$ cat src/rtl/serial_pkg.sv
// Shared types and helpers for the serial word transmitter.
package serial_pkg;

  typedef enum logic [1:0] {
    IDLE  = 2'd0,
    SHIFT = 2'd1,
    GAP   = 2'd2
  } tx_state_t;

  // Counter width that never collapses to zero bits.
  function automatic int cnt_width(input int n);
    if (n <= 1) begin
      return 1;
    end else begin
      return $clog2(n);
    end
  endfunction

endpackage

$ cat src/rtl/serial_word_tx.sv
// Parallel-to-serial front end: one-word holding buffer, shifter and
// IDLE/SHIFT/GAP sequencer feeding a negedge-sampling shift register.
module serial_word_tx
  import serial_pkg::*;
#(
  parameter int WIDTH      = 8,
  parameter int GAP_CYCLES = 0,
  parameter bit MSB_FIRST  = 1'b1
) (
  input  logic             clk,
  input  logic             rst_n,
  input  logic [WIDTH-1:0] in_data,
  input  logic             in_valid,
  output logic             in_ready,
  output logic             ser_out,
  output logic             ser_en,
  output logic             word_done,
  output logic             busy
);

  localparam int BW = cnt_width(WIDTH);
  localparam int GW = cnt_width(GAP_CYCLES + 1);
  localparam logic [BW-1:0] LAST_BIT = BW'(WIDTH - 1);
  localparam logic [GW-1:0] GAP_LOAD = GW'((GAP_CYCLES > 0) ? (GAP_CYCLES - 1) : 0);

  tx_state_t        state_r, state_s;
  logic [WIDTH-1:0] hold_r;
  logic             hold_valid_r, hold_valid_s;
  logic [WIDTH-1:0] shifter_r, shifter_s;
  logic [BW-1:0]    bit_cnt_r, bit_cnt_s;
  logic [GW-1:0]    gap_cnt_r, gap_cnt_s;
  logic             ready_en_r;
  logic             word_done_r;
  logic             load_s;
  logic             accept_s;
  logic             last_bit_s;

  assign in_ready   = ready_en_r & ~hold_valid_r;
  assign accept_s   = in_valid & in_ready;
  assign last_bit_s = (state_r == SHIFT) && (bit_cnt_r == LAST_BIT);

  assign ser_en    = (state_r == SHIFT);
  assign ser_out   = ser_en & (MSB_FIRST ? shifter_r[WIDTH-1] : shifter_r[0]);
  assign word_done = word_done_r;
  assign busy      = (state_r != IDLE) | hold_valid_r;

  // Next-state, load decision and shifter/counter updates.
  always_comb begin
    state_s   = state_r;
    shifter_s = shifter_r;
    bit_cnt_s = bit_cnt_r;
    gap_cnt_s = gap_cnt_r;
    load_s    = 1'b0;
    case (state_r)
      IDLE: begin
        if (hold_valid_r) begin
          load_s  = 1'b1;
          state_s = SHIFT;
        end else begin
          state_s = IDLE;
        end
      end
      SHIFT: begin
        if (bit_cnt_r == LAST_BIT) begin
          bit_cnt_s = '0;
          if (GAP_CYCLES > 0) begin
            state_s   = GAP;
            gap_cnt_s = GAP_LOAD;
          end else if (hold_valid_r) begin
            load_s  = 1'b1;
            state_s = SHIFT;
          end else begin
            state_s = IDLE;
          end
        end else begin
          bit_cnt_s = bit_cnt_r + BW'(1);
        end
      end
      GAP: begin
        if (gap_cnt_r == '0) begin
          state_s = IDLE;
        end else begin
          gap_cnt_s = gap_cnt_r - GW'(1);
        end
      end
      default: begin
        state_s = IDLE;
      end
    endcase
    // A reload replaces the shift on the same edge, so streaming has no bubble.
    if (load_s) begin
      shifter_s = hold_r;
      bit_cnt_s = '0;
    end else if (state_r == SHIFT) begin
      shifter_s = MSB_FIRST ? {shifter_r[WIDTH-2:0], 1'b0} : {1'b0, shifter_r[WIDTH-1:1]};
    end else begin
      shifter_s = shifter_r;
    end
  end

  // Holding register occupancy: a same-edge accept wins over the load.
  always_comb begin
    if (accept_s) begin
      hold_valid_s = 1'b1;
    end else if (load_s) begin
      hold_valid_s = 1'b0;
    end else begin
      hold_valid_s = hold_valid_r;
    end
  end

  // State, datapath and flag registers.
  always_ff @(posedge clk or negedge rst_n) begin
    if (!rst_n) begin
      state_r      <= IDLE;
      hold_r       <= '0;
      hold_valid_r <= 1'b0;
      shifter_r    <= '0;
      bit_cnt_r    <= '0;
      gap_cnt_r    <= '0;
      ready_en_r   <= 1'b0;
      word_done_r  <= 1'b0;
    end else begin
      state_r      <= state_s;
      hold_valid_r <= hold_valid_s;
      shifter_r    <= shifter_s;
      bit_cnt_r    <= bit_cnt_s;
      gap_cnt_r    <= gap_cnt_s;
      ready_en_r   <= 1'b1;
      word_done_r  <= last_bit_s;
      if (accept_s) begin
        hold_r <= in_data;
      end else begin
        hold_r <= hold_r;
      end
    end
  end

endmodule

$ cat config.mk
export PLATFORM = asap7
export DESIGN_NAME = serial_word_tx
export DESIGN_NICKNAME = d
export VERILOG_FILES = /design/src/rtl/serial_pkg.sv /design/src/rtl/serial_word_tx.sv
export SDC_FILE = /design/constraint.sdc
export NUM_CORES = 1
export LEC_CHECK = 0
export BUFFER_PORTS_ARGS = -buffer_cell BUFx2_ASAP7_75t_R
export CAP_MARGIN = 40
export CORE_AREA = 1 1 5.2 9.5
export CORNER = TC
export DETAILED_ROUTE_END_ITERATION = 6
export DIE_AREA = 0 0 6.2 10.5
export PLACE_DENSITY_LB_ADDON = 0.3
export REMOVE_ABC_BUFFERS = 1
export SYNTH_ARGS = -nofsm -noshare
export SYNTH_HDL_FRONTEND = slang
export SYNTH_SLANG_ARGS = --single-unit
$ cat constraint.sdc
# times in ps, capacitances in fF
create_clock -name clk -period 210 [get_ports clk]
set_input_delay 21 -clock clk [delete_from_list [all_inputs] [get_ports clk]]
set_output_delay 21 -clock clk [all_outputs]
set_load 5 [all_outputs]
# Word level (Yosys, flattened, before mapping)

Cells that the tools add are included.

Register bits after elaboration: 25
Input port bits: 11
Output and inout bits: 5
Word-level logic and storage cells: 41

$add $sub $neg: 2
Equality and inequality tests: 5
Mux-type cells: 15
Bitwise operators: 5
Reductions and logical operators: 6

Operators with widths:

| kind                                                                  | number |
|---|---|
| 8-bit 2-to-1 mux                                                      | 2 |
| 3-bit 2-to-1 mux                                                      | 3 |
| 1-bit 2-to-1 mux                                                      | 6 |
| 2-bit case mux with 3 select lines                                    | 1 |
| 2-bit nonzero test                                                    | 3 |
| 2-bit 2-to-1 mux                                                      | 2 |
| 3-bit by 1-bit adder with 3-bit output, second input constant         | 1 |
| 1-bit bitwise AND                                                     | 3 |
| 3-bit equality test, second input constant                            | 1 |
| 2-bit by 1-bit equality test with 1-bit output, second input constant | 1 |
| 2-bit equality test, second input constant                            | 1 |
| 2-bit zero test                                                       | 1 |
| 2-bit by 1-bit != test with 1-bit output, second input constant       | 1 |
| 2-bit != test, second input constant                                  | 1 |
| 1-bit case mux with 2 select lines                                    | 1 |
| 2-bit AND reduction                                                   | 1 |
| 1-bit logical AND                                                     | 1 |
| 1-bit inverter                                                        | 1 |
| 1-bit bitwise OR                                                      | 1 |
| 1-bit subtractor, second input constant                               | 1 |

# Longest topological paths before layout

Gate-level depths: netlist of the first run.

Depth after elaboration: 5
Depth in mapped cells: 5
Depth with buffers taken out: 4

# Worst setup path after synthesis of the first run

Ideal clock, no wire load.

Path type: reg-to-reg
From: reg bit_cnt_r[1]
To: reg shifter_r[2]
Setup time: 8.4 ps
Data arrival time: 198.5 ps
Required time: 201.6 ps
Setup slack: 3.2 ps
Cell stages (with the launch flop): 5
Path buffers: 1
Period minus slack after synthesis: 206.8 ps
Cells stage by stage: DFFASRHQNx1 OR4x1 BUFx6f AO32x1 AO21x2

Longest elaborated chain between the ends: 4
Elaborated cells on any way between the ends: 5
Those cells by class: eq/ne (1); mux (3); reduce/logical (1)

Ends and longest elaborated chain:

| item                                                          | line                  | text |
|---|---|---|
| from (decl)                                                   | serial_word_tx.sv:30  | `logic [BW-1:0] bit_cnt_r, bit_cnt_s;` |
| from (signal assigned)                                        | serial_word_tx.sv:127 | `bit_cnt_r <= bit_cnt_s;` |
| 3-bit equality test (*)                                       | serial_word_tx.sv:64  | `if (bit_cnt_r == LAST_BIT) begin` |
| 1-bit 2-to-1 mux (*)                                          | serial_word_tx.sv:64  |  |
| 1-bit case mux with 2 select lines (*)                        | serial_word_tx.sv:54  | `case (state_r)` |
| 8-bit 2-to-1 mux / 2-bit nonzero test (equally long branches) | --                    |  |
| to (signal assigned)                                          | serial_word_tx.sv:126 | `shifter_r <= shifter_s;` |
| to (decl)                                                     | serial_word_tx.sv:29  | `logic [WIDTH-1:0] shifter_r, shifter_s;` |

Mark *: on every way between the ends. The rest lies on a longest branch, timed or not.
A chain may end at the register's enable or synchronous reset.

# Worst setup path in the final report of the first run

From: reg hold_valid_r
To: reg shifter_r[7]

Longest elaborated chain between the ends: 4
Elaborated cells on any way between the ends: 5
Those cells by class: mux (4); reduce/logical (1)

Ends and longest elaborated chain:

| item                                                          | line                                       | text |
|---|---|---|
| from (decl)                                                   | serial_word_tx.sv:28                       | `logic hold_valid_r, hold_valid_s;` |
| from (signal assigned)                                        | serial_word_tx.sv:125                      | `hold_valid_r <= hold_valid_s;` |
| 1-bit 2-to-1 mux (*)                                          | serial_word_tx.sv:56, serial_word_tx.sv:69 |  |
| 1-bit 2-to-1 mux                                              | serial_word_tx.sv:64                       |  |
| 1-bit case mux with 2 select lines (*)                        | serial_word_tx.sv:54                       |  |
| 8-bit 2-to-1 mux / 2-bit nonzero test (equally long branches) | --                                         |  |

Marked as above.

==> results of run 1 <==
## synthesized netlist by cell type (2+ instances only)
master	instances
OR2x2	2
AO221x2	4
BUFx6f	3
OAI21x1	3
OR3x1	2
DFFASRHQNx1	23
AND4x1	8
INVx2	2
NAND2x1	2
AO32x1	3
AND2x2	2
AO21x1	12
INVx1	20
NOR2x1	13
AO21x2	2
BUFx2	4
## cells by family (layout without fill, tap and decap cells)
logic type	after synthesis	count (layout)	share of synthesized area (%)
buf+inv	30	67	10.7
flops	23	23	51.6
xor+xnor	1	1	0.949
compound gates	28	28	18.4
simple gates	32	33	18.1
other cells	1	24	0.259
## worst paths after layout
check,start,cells after the start,endpoint,slack (ps)
worst max-delay path,hold_valid_r,6,shifter_r[7],-13
worst max register to register,hold_valid_r,6,shifter_r[7],-13
worst min-delay path,in_data[5],3,hold_r[5],1
max in group asynchronous,rst_n,3,hold_r[5],173
worst min register to register,hold_r[7],1,hold_r[7],60
min in group asynchronous,rst_n,3,shifter_r[1],11
## power groups by stage
| stage | logic [mW] | clock network, mW | registers, mW |
|---|---|---|---|
| after floorplan | 0.203 | 0 | 0.270 |
| after CTS | 0.308 | 0.0567 | 0.231 |
| after detailed placement | 0.272 | 0 | 0.236 |
| after global routing | 0.337 | 0.0594 | 0.235 |
| after global placement | 0.269 | 0 | 0.235 |
| final | 0.323 | 0.0562 | 0.232 |
## through the flow
step / cell area, µm² / TNS [ps] / hold WS [ps] / cells / total power [mW]
3_3_place_gp: 20.8 / 0 / 38.3 / 216 / 0.503
3_5_place_dp: 20.8 / 0 / 39.4 / 216 / 0.508
6_report: 23.1 / -52.5 / 1.07 / 238 / 0.611
4_1_cts: 22.4 / -39.1 / 0.206 / 230 / 0.596
2_1_floorplan: 17.1 / -1030 / -0.163 / 130 / 0.474
5_1_grt: 23.1 / -113 / 0.258 / 238 / 0.632
## sequential cells by signal (all words and copies together) (netlist names)
register and flops:
state_r 1, word_done 1, hold_r 8, ready_en_r 1
shifter_r 8, hold_valid_r 1, bit_cnt_r 3
## tightest hold or removal path: stages
cell and delay (ps):
BUFx2 15, AND4x1 16, AO21x1 17
## routing by layer
| layer | part of all wire [%] | wire [µm] | vias up |
|---|---|---|---|
| M1 | - | - | 479 |
| M2 | 33 | 97 | 675 |
| M3 | 58 | 169 | 42 |
| M4 | 5.9 | 17 | 9 |
| M5 | 2.4 | 7 | 0 |
| M6 | 0 | 0 | 0 |
| M7 | 0 | 0 | - |
## what timing repair did
action / CTS / global route
hold endpoints to repair: 24 / 4
setup endpoints to repair: 4 / 17
resized for setup: 19 / 2
setup buffers: 7 / 2
pin swaps: 1 / 2
gates cloned: 0 / 2
hold buffers: 3 / 4
## cell type report
type,instances,area [µm²]
tie cells,24,1.05
repair buffers,41,3.66
inverters,22,1.05
multi-input cells,62,6.55
flip-flops and latches,23,8.72
clock buffers,4,0.292
well taps,62,1.81
fillers,200,11.7
==> results.tsv, run 1 <==
stage	metric	value	unit
placement	gpl congestion	0.542	
yosys	Netlist Area Pre-Place	16.9	µm²
grt	M4 GRT Util	1.86	%
critical_path	cell chain of the critical path	BUFx3 > BUFx3 > BUFx6f > OR2x2 > OAI21x1 > AO221x2	
critical_path	Worst path slowest cell	DFFASRHQNx1	
timing	Worst-Margin Slew	97.0	ps
grt	M3 usage	12.9	%
yosys	Seq/Total Area, Yosys	51.6	%
yosys	cells after synthesis	115	
floorplanning	Ports	16	
detailed_routing	Vias/cell	5.06	
critical_path	Worst path max stage delay	77	ps
critical_path	Critical path buffers and inverters	3	
cells_and_area	highest-count cells in the layout ignoring fill and taps	24 x TIEHIx1, 23 x DFFASRHQNx1, 23 x BUFx2	
pwr	power share of the clock group	9.2	%
grt	GRT overflow	0	
timing	top achievable clock speed	4480	MHz
timing	pins over their slew limit	0	
floorplanning	Initial Util	48.6	%
detailed_routing	TritonRoute pass-1 iters	2	
critical_path	CP most frequent cell	BUFx3	
detailed_routing	WL final	290	µm
placement	Port Buffers	15	
timing	slew margin rel.	69.7	%
critical_path	Crit. End Element	flip-flop	
critical_path	WP data arrival	255	ps
clock_tree	Max Root-Sink Buffers	2	
clock_tree	TritonCTS buffer count	3	
pwr	switching power	0.229	mW
yosys	synthesized flop and latch total	23	
yosys	top post-synthesis cells by area	DFFASRHQNx1 52%, NOR2x1 6.7%, AO21x1 6.2%, INVx1 5.2%, AND4x1 4.8%	
critical_path	CP startpoint kind	flip-flop	
clock_tree	CTS root buf	BUFx2	
pwr	Power Density	26400	nW/µm²
floorplanning	Core ar.	34.8	µm²
critical_path	Max FO, Critical Path	5	
cells_and_area	most common cell after layout, fill and taps aside	TIEHIx1	
clock_tree	CTS tree	built	
detailed_routing	Vias	1205	
floorplanning	die area	65.1	µm²
yosys	Synth area leader	DFFASRHQNx1	
grt	largest net degree at the start of global routing	24	
grt	first-pass GRT wire length	468	µm
detailed_routing	1st-iter DRT viols	18	
cells_and_area	Core Util, Final	66.4	%
clock_tree	clock-pin slew on the worst setup and hold paths	36	ps
yosys	Synth async-reset ratio	100	%
pwr	Reg power frac	37.9	%
grt	All-Layer GR Usage	5.80	%
yosys	Yosys top cell area share	51.6	%
clock_tree	Skew-Pair Late Insertion Delay	47	ps
pwr	Cell Int Power	0.382	mW
yosys	Most used DFF post-synth	DFFASRHQNx1	
floorplanning	Cell Rows	31	
clock_tree	H-tree levels	1	
timing	RSZ-0062 raised after global routing	yes	
timing	final setup vio count	8	
detailed_routing	DR WL/cell	1.22	µm
timing	setup ws final	-13.0	ps
floorplanning	chip height	10.5	µm
cells_and_area	Area Overhead vs Synth	36.8	%
timing	Final Hold Fails	0	
timing	fin crit share	106	%
cells_and_area	NumNets Final	188	
run_status	failing checks	setup timing	
yosys	synth unique cells	26	
pwr	Combinational Power Share	52.9	%
run	Max Cap Violations	0	
timing	Setup Skew	4.02	ps
grt	GRT busiest layer	M3	
floorplanning	die width	6.20	µm
critical_path	CP required	242	ps
cells_and_area	diodes inserted	0	
pwr	Net Sw Frac	37.5	%
grt	GR Layer Usage M2	11.1	%
critical_path	Crit Path Class	reg -> reg	
pwr	Pleak	15.9	nW
yosys	yosys warns	1	
hold_path	hold crit path type	in -> reg	
placement	DP Worst Slack	11.2	ps
grt	vias in the first global route	1122	
clock_tree	clk sinks	23	
placement	post-DP HPWL	211	µm
cells_and_area	share of layout cells above drive strength 1	35.2	%
run_status	outcome	complete, but fails checks	
detailed_routing	post-route ant nets	0	
timing	Final min period	223	ps
yosys	Syn Area/Cell	0.147	µm²
critical_path	CP delay by family, top	flip-flops	
pwr	maximum VDD drop	7.34	mV
detailed_routing	drc violations	0	
Power figures use the tool's default switching activity.
==> inputs of run 2 (changes only) <==
--- a/config.mk
+++ b/config.mk
@@ -5,6 +5,7 @@
 export SDC_FILE = /design/constraint.sdc
 export NUM_CORES = 1
 export LEC_CHECK = 0
+export ABC_AREA = 1
 export BUFFER_PORTS_ARGS = -buffer_cell BUFx2_ASAP7_75t_R
 export CAP_MARGIN = 40
 export CORE_AREA = 1 1 5.2 9.5
==> run 2 against run 1 <==
  * The flow still finishes with violations (setup timing)
  * Largest power group unchanged
  * Area after synthesis did not move
  * Count of clock-buffer cells in the layout unchanged
  * Cell area grew 0.19%
  * Utilization is 0.13 points higher
  * Hold slack improved by 1.3 ps
  * Routed wire length decreased by 9.3%
  * Critical path depth down 2
  * Sequential share of layout area decreased by 0.071 points
  * Register-to-register slack gained 15 ps
  * Largest cell class unchanged
  * Combinational power is 9.3% higher
  * Non-clock buffer count is 5 higher
  * Sequential power rose by 7%
==> results.tsv, run 2 <==
stage	metric	value	unit
run_status	outcome	complete, but fails checks	
run_status	failing checks	setup timing	
clock_tree	clock-pin slew on the worst setup and hold paths	38	ps
timing	Setup Skew	4.77	ps
placement	DP Worst Slack	11.9	ps
grt	vias in the first global route	1092	
critical_path	CP startpoint kind	flip-flop	
cells_and_area	highest-count cells in the layout ignoring fill and taps	25 x BUFx2, 24 x TIEHIx1, 23 x DFFASRHQNx1	
detailed_routing	Vias/cell	4.84	
cells_and_area	share of layout cells above drive strength 1	39.0	%
critical_path	Max FO, Critical Path	3	
pwr	maximum VDD drop	8.62	mV
yosys	Most used DFF post-synth	DFFASRHQNx1	
timing	final setup vio count	3	
timing	setup ws final	-6.72	ps
hold_path	hold crit path type	in -> reg	
timing	pins over their slew limit	0	
yosys	most common cell in the netlist	DFFASRHQNx1	
clock_tree	Skew-Pair Late Insertion Delay	48	ps
yosys	yosys warns	1	
cells_and_area	NumNets Final	184	
yosys	Seq/Total Area, Yosys	51.6	%
cells_and_area	number of fill cells	183	
placement	post-DP HPWL	182	µm
detailed_routing	Vias	1132	
detailed_routing	WL final	263	µm
yosys	synth unique cells	20	
cells_and_area	Area Overhead vs Synth	37.1	%
cells_and_area	most common cell after layout, fill and taps aside	BUFx2	
grt	first-pass GRT wire length	458	µm
timing	top achievable clock speed	4610	MHz
floorplanning	chip height	10.5	µm
detailed_routing	DR WL M4	18	µm
yosys	cells after synthesis	104	
cells_and_area	Core Util, Final	66.6	%
timing	slew margin rel.	68.0	%
floorplanning	Ports	16	
yosys	synthesized flop and latch total	23	
critical_path	CP required	189	ps
yosys	Synth async-reset ratio	100	%
clock_tree	CTS root buf	BUFx2	
yosys	Yosys top cell area share	51.6	%
grt	All-Layer GR Usage	5.56	%
detailed_routing	1st-iter DRT viols	8	
clock_tree	clk sinks	23	
pwr	Pleak	17.6	nW
floorplanning	die width	6.20	µm
grt	largest net degree at the start of global routing	24	
detailed_routing	M2 wire length	93	µm
cells_and_area	final std cells w/o fill	234	
detailed_routing	post-route ant nets	0	
grt	GRT overflow	0	
cells_and_area	diodes inserted	0	
cells_and_area	largest registers	hold_r x8, shifter_r x8, bit_cnt_r x3	
detailed_routing	DR WL/cell	1.12	µm
timing	Final Hold Fails	0	
yosys	Syn Area/Cell	0.162	µm²
detailed_routing	drc violations	0	
clock_tree	CTS tree	built	
floorplanning	die area	65.1	µm²
yosys	most instantiated cells after synthesis	23 x DFFASRHQNx1, 18 x OAI21x1, 10 x AO21x1, 10 x NOR2x1, 9 x INVx1	
clock_tree	Max Root-Sink Buffers	2	
timing	post-route setup TNS	-9.65	ps
critical_path	Crit. End Element	output port	
timing	Worst-Margin Slew	103	ps
detailed_routing	M3 wire len	143	µm
detailed_routing	TritonRoute pass-1 iters	2	
placement	DP Cell Count	204	
clock_tree	H-tree levels	1	
timing	Final min period	217	ps
timing	fin crit share	103	%
floorplanning	Cell Rows	31	
floorplanning	Core ar.	34.8	µm²
critical_path	WP data arrival	196	ps
placement	gpl congestion	0.496	
placement	Port Buffers	15	
yosys	top post-synthesis cells by area	DFFASRHQNx1 52%, OAI21x1 12%, AO21x1 5.2%, NOR2x1 5.2%, AND2x2 4.1%	
floorplanning	Initial Util	48.6	%
critical_path	Crit Path Class	reg -> out	
run	Max Cap Violations	0	
yosys	Netlist Area Pre-Place	16.9	µm²
timing	RSZ-0062 raised after global routing	yes	
pwr	Power Density	28400	nW/µm²
clock_tree	TritonCTS buffer count	3	
yosys	Synth area leader	DFFASRHQNx1	
## run 2: worst max-delay path, cell delays in order (launching register included)
cell and delay [ps]:
DFFASRHQNx1 72, BUFx3 29, INVx4 11, NOR2x2 12, BUFx6f 22
## run 2: kinds of logic (layout without fill, tap and decap cells)
kind of cell           Yosys count  in the layout  share of synthesized area (%)
AND/OR/NAND/NOR                 32             32                           19.2
AO/OA/AOI/OAI                   31             31                           19.8
flip-flops                      23             23                           51.6
buffers and inverters           17             62                           9.23
other                            1             24                          0.259
## run 2: area by class of cell
class,count,area [µm²],share of cell area (%)
tie,24,1.05,4.53
multi-input combinational,63,6.66,28.8
inverter,12,0.685,2.96
sequential,23,8.72,37.6
timing repair buffer,46,3.95,17.1
clock buffer,4,0.292,1.26
tap,62,1.81,7.80
## run 2: timing repair
item | 4_1_cts | 5_1_grt
endpoints found under the setup margin | 4 | 15
gates resized for setup | 14 | 2
setup buffers | 7 | 10
hold buffers | 10 | 0
pin swaps | 1 | 3
hold endpoints to repair | 31 | 0
## run 2: path summary, 6_finish.rpt
check,startpoint,endpoint,slack [ps],depth (start not counted)
max,hold_valid_r,in_ready,-7,4
min,in_data[1],hold_r[1],2,3
max reg2reg,hold_valid_r,hold_r[5],2,6
min reg2reg,shifter_r[0],shifter_r[0],56,1
max in group asynchronous,rst_n,hold_r[7],171,3
min in group asynchronous,rst_n,shifter_r[5],9,3
## run 2: report_power, final
part	internal, mW	switching [mW]
clock network	0.0195	0.0375
logic	0.180	0.173
registers	0.202	0.0459
## run 2: per-stage QoR
step           hold WS [ps]  power [mW]  area, µm²
3_5_place_dp           40.6       0.553       20.4
6_report               2.37       0.658       23.2
2_1_floorplan        -0.163       0.492       17.0
3_3_place_gp           40.4       0.549       20.4
4_1_cts                1.54       0.645       22.3
5_1_grt               0.318       0.683       23.2
## run 2: layer usage
| metal | GRT usage [%] | part of all wire [%] | up-vias |
|---|---|---|---|
| M1 | - | - | 446 |
| M2 | 11.9 | 35 | 636 |
| M3 | 11.1 | 54 | 40 |
| M4 | 1.86 | 6.8 | 10 |
| M5 | 2.42 | 3.4 | 0 |
| M6 | 0 | 0 | 0 |
| M7 | 0 | 0 | - |
